--- src/rtl/reverse_100bit_deser.sv ---
// Bit-serial receiver. Collects WIDTH accepted bits into an assembly register,
// optionally bit-reversed, and hands each completed word to a one-word
// valid/ready holding register. Overflow and frame errors are sticky.
module reverse_100bit_deser #(
    parameter  int WIDTH   = 100,
    parameter  int REVERSE = 1,
    localparam int CW      = $clog2(WIDTH + 1),
    localparam int IW      = $clog2(WIDTH)
) (
    input  logic             clk,
    input  logic             rst_n,
    input  logic             bit_in,
    input  logic             bit_valid,
    input  logic             frame_start,
    input  logic             clr_flags,
    output logic [WIDTH-1:0] word_out,
    output logic             out_valid,
    input  logic             out_ready,
    output logic [CW-1:0]    bit_count,
    output logic             overflow,
    output logic             frame_err
);

    typedef enum logic {IDLE, COLLECT} state_t;

    state_t             state, nxt_state;
    logic [WIDTH-1:0]   sreg, nxt_sreg;
    logic [WIDTH-1:0]   nxt_word;
    logic               nxt_out_valid;
    logic [CW-1:0]      nxt_count;
    logic               nxt_overflow, nxt_frame_err;

    logic [CW-1:0]      k;
    logic [IW-1:0]      pos;
    logic [WIDTH-1:0]   asm_word;
    logic               last_bit;

    // Register all state; everything visible at the ports comes from here.
    always_ff @(posedge clk or negedge rst_n) begin
        if (!rst_n) begin
            state     <= IDLE;
            sreg      <= '0;
            word_out  <= '0;
            out_valid <= 1'b0;
            bit_count <= '0;
            overflow  <= 1'b0;
            frame_err <= 1'b0;
        end else begin
            state     <= nxt_state;
            sreg      <= nxt_sreg;
            word_out  <= nxt_word;
            out_valid <= nxt_out_valid;
            bit_count <= nxt_count;
            overflow  <= nxt_overflow;
            frame_err <= nxt_frame_err;
        end
    end

    // Next-state: bit placement, completion handoff, frame restart and flags.
    always_comb begin
        nxt_state     = state;
        nxt_sreg      = sreg;
        nxt_word      = word_out;
        nxt_out_valid = out_valid;
        nxt_count     = bit_count;
        nxt_overflow  = overflow;
        nxt_frame_err = frame_err;

        // A restart makes the bit sampled this cycle the first of the new frame,
        // placed into a cleared register so stale partial bits never leak.
        k        = frame_start ? '0 : bit_count;
        pos      = (REVERSE != 0) ? (IW'(WIDTH - 1) - k[IW-1:0]) : k[IW-1:0];
        asm_word = frame_start ? '0 : sreg;
        asm_word[pos] = bit_in;
        last_bit = (bit_count == CW'(WIDTH - 1));

        if (out_valid && out_ready)
            nxt_out_valid = 1'b0;

        // Clear first so a same-cycle set below wins.
        if (clr_flags) begin
            nxt_overflow  = 1'b0;
            nxt_frame_err = 1'b0;
        end

        if (frame_start) begin
            nxt_sreg  = '0;
            nxt_count = '0;
            nxt_state = IDLE;
            if (bit_count != '0)
                nxt_frame_err = 1'b1;
            // WIDTH >= 2, so the restart bit can never complete a word.
            if (bit_valid) begin
                nxt_sreg  = asm_word;
                nxt_count = CW'(1);
                nxt_state = COLLECT;
            end
        end else if (bit_valid) begin
            if (last_bit) begin
                nxt_sreg  = '0;
                nxt_count = '0;
                nxt_state = IDLE;
                // Holding register is free, or being emptied on this same edge.
                if (!out_valid || out_ready) begin
                    nxt_word      = asm_word;
                    nxt_out_valid = 1'b1;
                end else begin
                    nxt_overflow  = 1'b1;
                end
            end else begin
                nxt_sreg  = asm_word;
                nxt_count = bit_count + CW'(1);
                nxt_state = COLLECT;
            end
        end
    end

endmodule
--- config.mk ---
export PLATFORM = asap7
export DESIGN_NAME = reverse_100bit_deser
export DESIGN_NICKNAME = d
export VERILOG_FILES = /design/src/rtl/reverse_100bit_deser.sv
export SDC_FILE = /design/constraint.sdc
export NUM_CORES = 1
export LEC_CHECK = 0
export BUFFER_PORTS_ARGS = -buffer_cell BUFx4_ASAP7_75t_R
export CORE_AREA = 1 1 24.6 13.1
export CORNER = BC
export CTS_CLUSTER_DIAMETER = 20
export CTS_CLUSTER_SIZE = 28
export DETAILED_ROUTE_END_ITERATION = 10
export DIE_AREA = 0 0 25.6 14.1
export PLACE_DENSITY_LB_ADDON = 0.12
export SETUP_SLACK_MARGIN = 15.0
export SLEW_MARGIN = 30
export SYNTH_ARGS = -nofsm -noshare
export SYNTH_HDL_FRONTEND = slang
export SYNTH_SLANG_ARGS = --single-unit
--- constraint.sdc ---
# times in ps, capacitances in fF
create_clock -name clk -period 480 [get_ports clk]
set_input_delay 24 -clock clk [delete_from_list [all_inputs] [get_ports clk]]
set_output_delay 24 -clock clk [all_outputs]
set_load 0.5 [all_outputs]
# After elaboration in Yosys (flattened, before gate mapping)
# Cells that the tools add are included.
# word_totals
register_bits	210
latchBits	0
ram_bits	0
romBits	0
inputBits	7
output_inout_bits	110
word_cells	45
memories	0
# classes
addsub	2
multipliers	0
div	0
order_cmp	2
n_eq_ne	1
shift	0
mux	26
n_bitwise	1
n_reduce_logical	7
# ops
op	count
$mux 100	5
$bwmux 100	1
$mux 7	4
$mux 1	15
$lt 7x8->1 const B	1
$add 7x1->7 const B	1
$demux 1 s7	1
$eq 7x7->1 const B	1
$ge 7x1->1 const B	1
$reduce_bool 7->1	1
$sub 7x7->7 const A	1
$reduce_and 4->1	1
$logic_and 1x1->1	2
$reduce_bool 2->1	1
$logic_not 1->1	1
$logic_or 1x1->1	1
$not 1->1	1

# Longest topological paths before layout
# Gate-level depths: netlist (run 1).
# logic_depth
ltp_word	10
depth_mapped	9
depth_no_buf	5

# Least setup slack after synthesis (run 1)
# Ideal clock, no wire load.
# synth_timing
path_type	register to register
startpoint	register bit_count[5]
endpoint	register word_out[29]
setup_ps	14.7
arrival_ps	206.6
required_ps	465.3
path_slack_ps	258.7
stages_incl_launch_ff	10
n_path_buf	4
synth_period_minus_slack_ps	221.3
cell_sequence	DFFASRHQNx1 BUFx3 OR2x2 OR5x1 OR3x1 BUFx3 BUFx6f BUFx4f NAND2x1 OA21x2
# synth_between
elab_chain_cells	7
word_cells_on_any_way	10
classes_between	add/sub (1); order compare (2); eq/ne (1); mux (4); reduce/logical (2)
# synth_lines
element	line_no	source
from (decl)	19	output logic [CW-1:0] bit_count,
from (signal assigned)	53	bit_count <= nxt_count;
$mux 7	71	k = frame_start ? '0 : bit_count;
$sub 7x7->7	72	pos = (REVERSE != 0) ? (IW'(WIDTH - 1) - k[IW-1:0]) : k[IW-1:0];
$lt 7x8->1 (implied by the code) / $ge 7x1->1 (equally long branches)	74	asm_word[pos] = bit_in;
$logic_and 1x1->1 (implied by the code)	74	
$mux 1 (implied by the code)	74	
$demux 1 s7	74	
$bwmux 100	74	
to (signal assigned)	51	word_out <= nxt_word;
to (decl)	16	output logic [WIDTH-1:0] word_out,
# Parallel ways exist; a longest one is shown, timed or not.
# A chain may end at the register's enable or synchronous reset.

# Worst setup path after layout (run 1)
# layout_timing
startpoint	register bit_count[4]
endpoint	register word_out[61]
# The elaborated chain is that of the path after synthesis.

==> metrics.cfg, run 1 <==
[logic_synthesis]
synth_top_area_frac=0.480
ys_warn_count=1
synth_area_um2=165
synth_top_area_cell=DFFASRHQNx1
yosysSeqAreaShare=0.480
synth.distinct_cells=34
ys_ff_latch=209
synthFlopType=DFFASRHQNx1
synth_area_leaders=DFFASRHQNx1 (48%), OAI21x1 (6.6%), AOI211x1 (4.9%), OR3x1 (4.7%), INVx1 (4.5%)
postSynthCellCount=1139
async_flop_share=1.00
postSynthAreaPerCell_um2=0.145

[layout]
fin_nets=1392
final_util=0.662
stdcell_area_um2=185
stdcell_count=1472
fill_cells=1505
layout_common_cells=DFFASRHQNx1 (209), TIEHIx1 (209), INVx1 (168), BUFx4 (116), OAI21x1 (93)
antenna_cells=0
area_delta_synth_final_pct=12.3
drive_above_1_share=0.194

[routing]
routed_via_density=7.92
drt-initial-drc-count=305
firstDrtPassIters=4
wire_per_inst_um=2.31
routed_wl_mm=3.40
ant_nets=0
drc_errors=0
via_count=11700

[timing]
fin_crit_sh=0.753
max-slew-margin-rel=0.290
fin_crit_ps=361
hold_slack_ps=0.968
rsz0062_at_grt=false
setup_ws_ps=119
drv_slew=0
setup-tns-final_ps=0
worst_pin_slew_ps=227
skew_ps=5.92
setup_viol=0
hold_violations=0
fmax_ghz=2.77

[grt]
grt.m4_usage=0.0257
grt_overflow_total=0
grt_max_degree=85
use_m2=0.304
top_usage_layer=M2
track_usage=0.113
grt_pass1_wl_mm=5.32
grt_pass1_vias=10100
m3_usage=0.210

[pwr]
p_total_mw=0.977
powerDensity_nw_per_um2=5280
cellLeakagePower_nw=107
ir_drop_uv=3050

[critical_path]
r2r_setup_slack_ps=119
endpoint_kind=flop
arrival_ps=404
slowest_stage=DFFASRHQNx1
max_stage_delay_ps=74
r2r-end=word_out[61]
cp_top_family=simple AND/OR/NAND/NOR gates
critPathBufInv=3
cp_common_cell=BUFx3
start_kind=flop
required_ps=523
crit_chain=INVx1 > OR5x1 > BUFx3 > OR3x2 > BUFx3 > OR3x1 > OAI21x1
path_max_fanout=43
rr_worst_depth=7
r2r_start=bit_count[4]
criticalPathCategory=reg2reg

[floorplan]
rows=44
start_util=0.590
die_y_um=14.1
die_w_um=25.6
ios=117
core_um2=280
die-area_um2=361

[placed_design]
dp.cells=1454
port-buffer-count=116
postPlaceCellArea_um2=181
place_congestion=0.579
dp_slack_ps=134
dp_hpwl_mm=2.25

[hold_path]
hold_path.class=in2async

[clocking]
cts_tree=built
insertion_delay_ps=61
clockBufferDepth=3
cts-root-buf=BUFx8
htree_levels=1
holdBufCountCts=5
cts_resized=0
clock-sinks=209
cts_buffers=11
path_clk_slew_ps=19
cts_setup_buffers=0

[run_status]
status=complete, no violations

[job]
max_cap_violations=0

[power by group]
part	leakage, nW	total (mW)	internal (mW)	switching [mW]
clock network	3.25	0.401	0.185	0.216
logic	80.1	0.112	0.0312	0.0809
registers	23.8	0.464	0.457	0.00638
total	107	0.977	0.674	0.303
[cell families after synthesis]
family,count (synthesis),share of synthesized area
DFF,209,0.480
AOI/OAI and AO/OA,333,0.245
buffers and inverters,280,0.0981
other,1,0.000265
and+or+nand+nor,313,0.173
xor gates and xnor gates,3,0.00292
[worst max path at each step]
stage              endpoint    startpoint  cells after the start
3_3_place_gp   word_out[62]   frame_start                      8
3_5_place_dp   word_out[61]   frame_start                      8
2_1_floorplan  word_out[29]  bit_count[5]                      9
4_1_cts        word_out[61]  bit_count[4]                      7
5_1_grt        word_out[80]  bit_count[4]                      7
6_report       word_out[61]  bit_count[4]                      7
[area by class of cell]
class                           instances  area (µm²)  area share
Clock buffer                           11        3.09      0.0167
Clock inverter                          1       0.379     0.00205
Inverter                              169        7.41      0.0400
Multi-Input combinational cell        649        69.5       0.375
Sequential cell                       209        79.2       0.428
Tap cell                               88        2.57      0.0139
Tie cell                              209        9.14      0.0494
Timing Repair Buffer                  136        13.9      0.0751
[registers in the layout, summed over array words and instances, names as in the netlist]
| signal | cells |
|---|---|
| overflow | 1 |
| sreg | 99 |
| word_out | 100 |
| out_valid | 1 |
| bit_count | 7 |
| frame_err | 1 |
[tightest hold or removal path, stage by stage]
cell and delay, ps:
BUFx2 10, BUFx2 11, BUFx4 43
[Yosys cell counts, types with 3 or more instances]
master,number
AND3x1,61
OA21x2,38
NOR2x1,40
OR2x2,19
AND5x1,3
BUFx3,20
AND5x2,4
NAND2x1,58
OA211x2,27
AO21x1,41
OR4x1,7
OAI22x1,16
AO22x1,3
AND4x1,4
BUFx2,84
AOI21x1,16
AND2x2,25
OR3x1,88
DFFASRHQNx1,209
AO32x1,51
AOI211x1,46
BUFx6f,3
OAI21x1,93
BUFx4f,4
INVx1,168
[per-layer routing]
| metal | vias up | routed length (µm) |
|---|---|---|
| M5 | 0 | 73 |
| M2 | 6515 | 1310 |
| M1 | 4146 | - |
| M6 | 0 | 0 |
| M7 | - | 0 |
| M3 | 901 | 1560 |
| M4 | 100 | 452 |
Note: power is estimated with default switching activity, not from simulation.
==> inputs of run 2 (changes only) <==
Clock period 480 ps to 370 ps, I/O delays scaled along.
==> metrics.cfg, run 2 (synthesis results as in run 1) <==
[run_status]
status=finished, violations left
violations=hold timing

[timing]
setup_ws_ps=57.8  ; -60.8 ps
setup_viol=0  ; unchanged
max-slew-margin-rel=0.469  ; +0.179
drv_slew=0  ; unchanged
fin_crit_ps=312  ; -49.2 ps
worst_pin_slew_ps=170  ; -57.3 ps
fin_crit_sh=0.844  ; +0.0908
setup-tns-final_ps=0  ; unchanged
rsz0062_at_grt=false
fmax_ghz=3.20  ; +16%
hold_slack_ps=-0.387  ; -1.35 ps
hold_violations=1  ; +1
skew_ps=4.97  ; -0.952 ps

[routing]
firstDrtPassIters=4  ; unchanged
drc_errors=0  ; unchanged
drt-initial-drc-count=383  ; +26%
routed_wl_mm=3.46  ; +1.8%
ant_nets=0  ; unchanged
via_count=11800  ; +0.78%
routed_via_density=7.88  ; -0.50%
wire_per_inst_um=2.32  ; +0.53%

[pwr]
cellLeakagePower_nw=109  ; +1.6%
powerDensity_nw_per_um2=6800  ; +29%
ir_drop_uv=3460  ; +13%

[layout]
top_register=word_out
fill_cells=1510  ; +0.33%
fin_nets=1411  ; +1.4%
largest_reg_flops=100  ; unchanged
antenna_cells=0  ; unchanged
reg_top3=word_out (100), sreg (99), bit_count (7)
stdcell_count=1491  ; +1.3%
multi_input_area_um2=69.5  ; unchanged
layout_common_cells=DFFASRHQNx1 (209), TIEHIx1 (209), INVx1 (168), BUFx4 (116), OAI21x1 (93)
drive_above_1_share=0.205  ; +0.0109
final-seq-area_um2=79.2  ; unchanged
area_delta_synth_final_pct=13.3

[critical_path]
required_ps=414  ; -109 ps
slowest_stage=DFFASRHQNx1
criticalPathCategory=reg2reg
path_max_fanout=53  ; +23%
arrival_ps=356  ; -48 ps
start_kind=flop
max_stage_delay_ps=75  ; about the same
rr_worst_depth=7  ; unchanged
endpoint_kind=flop
crit_chain=INVx1 > OR5x1 > BUFx3 > OR3x2 > BUFx6f > AND2x2 > AOI21x1

[floorplan]
start_util=0.590  ; unchanged
core_um2=280  ; unchanged
die_y_um=14.1  ; unchanged
ios=117  ; unchanged
die-area_um2=361  ; unchanged
rows=44  ; unchanged
die_w_um=25.6  ; unchanged

[placed_design]
dp.cells=1465  ; +0.76%
dp_hpwl_mm=2.33  ; +3.2%
port-buffer-count=116  ; unchanged
place_congestion=0.588  ; +1.7%
dp_slack_ps=77.9  ; -55.7 ps

[grt]
grt_pass1_wl_mm=5.51  ; +3.4%
grt_pass1_vias=10300  ; +1.8%
track_usage=0.117  ; +0.00463
grt_max_degree=70  ; -18%
grt_overflow_total=0  ; unchanged

[hold_path]
hold_path.class=in2async

[clocking]
cts-root-buf=BUFx8
clock-sinks=209  ; unchanged
cts_buffers=11  ; unchanged
clockBufferDepth=3  ; unchanged
insertion_delay_ps=60  ; about the same
htree_levels=1  ; unchanged
path_clk_slew_ps=30  ; +11 ps
cts_resized=0  ; unchanged
cts_tree=built

[job]
max_cap_violations=0  ; unchanged

==> run 2: per-layer routing <==
metal | global-route usage | up-vias | share of wire | wire [µm]
M7 | 0 | - | 0 | 0
M6 | 0 | 0 | 0 | 0
M5 | 0.0164 | 0 | 0.022 | 76
M4 | 0.0336 | 97 | 0.14 | 475
M3 | 0.211 | 963 | 0.45 | 1560
M2 | 0.319 | 6509 | 0.39 | 1350
M1 | - | 4184 | - | -
==> run 2: path summary, 6_finish.rpt <==
check | start | to | slack, ps
worst min-delay path | rst_n | sreg[23] | -0.4
worst max-delay path | bit_count[4] | word_out[75] | 58
max in group asynchronous | rst_n | word_out[51] | 267
worst min register to register | sreg[4] | sreg[4] | 38
worst max register to register | bit_count[4] | word_out[75] | 58
min in group clk | clr_flags | overflow | 4
==> run 2: stage by stage <==
step                      instance area, µm²  power (mW)  utilization
after detailed placement                 182       0.760        0.652
after CTS                                187        1.27        0.668
after global routing                     187        1.30        0.668
after floorplan                          174       0.728            -
final                                    187        1.27        0.668
after global placement                   182       0.759        0.652
==> run 2: what timing repair did <==
item,CTS,global route
hold buffers,14,0
setup buffers,0,0
hold endpoints to repair,85,0
setup endpoints to repair,0,0
==> run 2: where the power goes <==
group	total [mW]	internal, mW	switching (mW)	leakage, nW
Clock	0.522	0.241	0.281	3.25
Combinational	0.148	0.0416	0.107	81.8
Sequential	0.601	0.592	0.00834	23.8
==> run 2: worst max-delay path: cells and delay by family, from the launching register on <==
kind / cells / cell delay, ps
and+or+nand+nor: 3 / 100
buffers and inverters: 3 / 84
DFF: 1 / 75
AOI/OAI and AO/OA: 1 / 9
==> run 2: cell type report <==
class / count / share of cell area
clock buffer: 11 / 0.0165
clock inverter: 1 / 0.00203
inverter: 169 / 0.0396
multi-input combinational: 649 / 0.372
sequential: 209 / 0.424
tap: 88 / 0.0137
tie: 209 / 0.0489
timing repair buffer: 155 / 0.0830
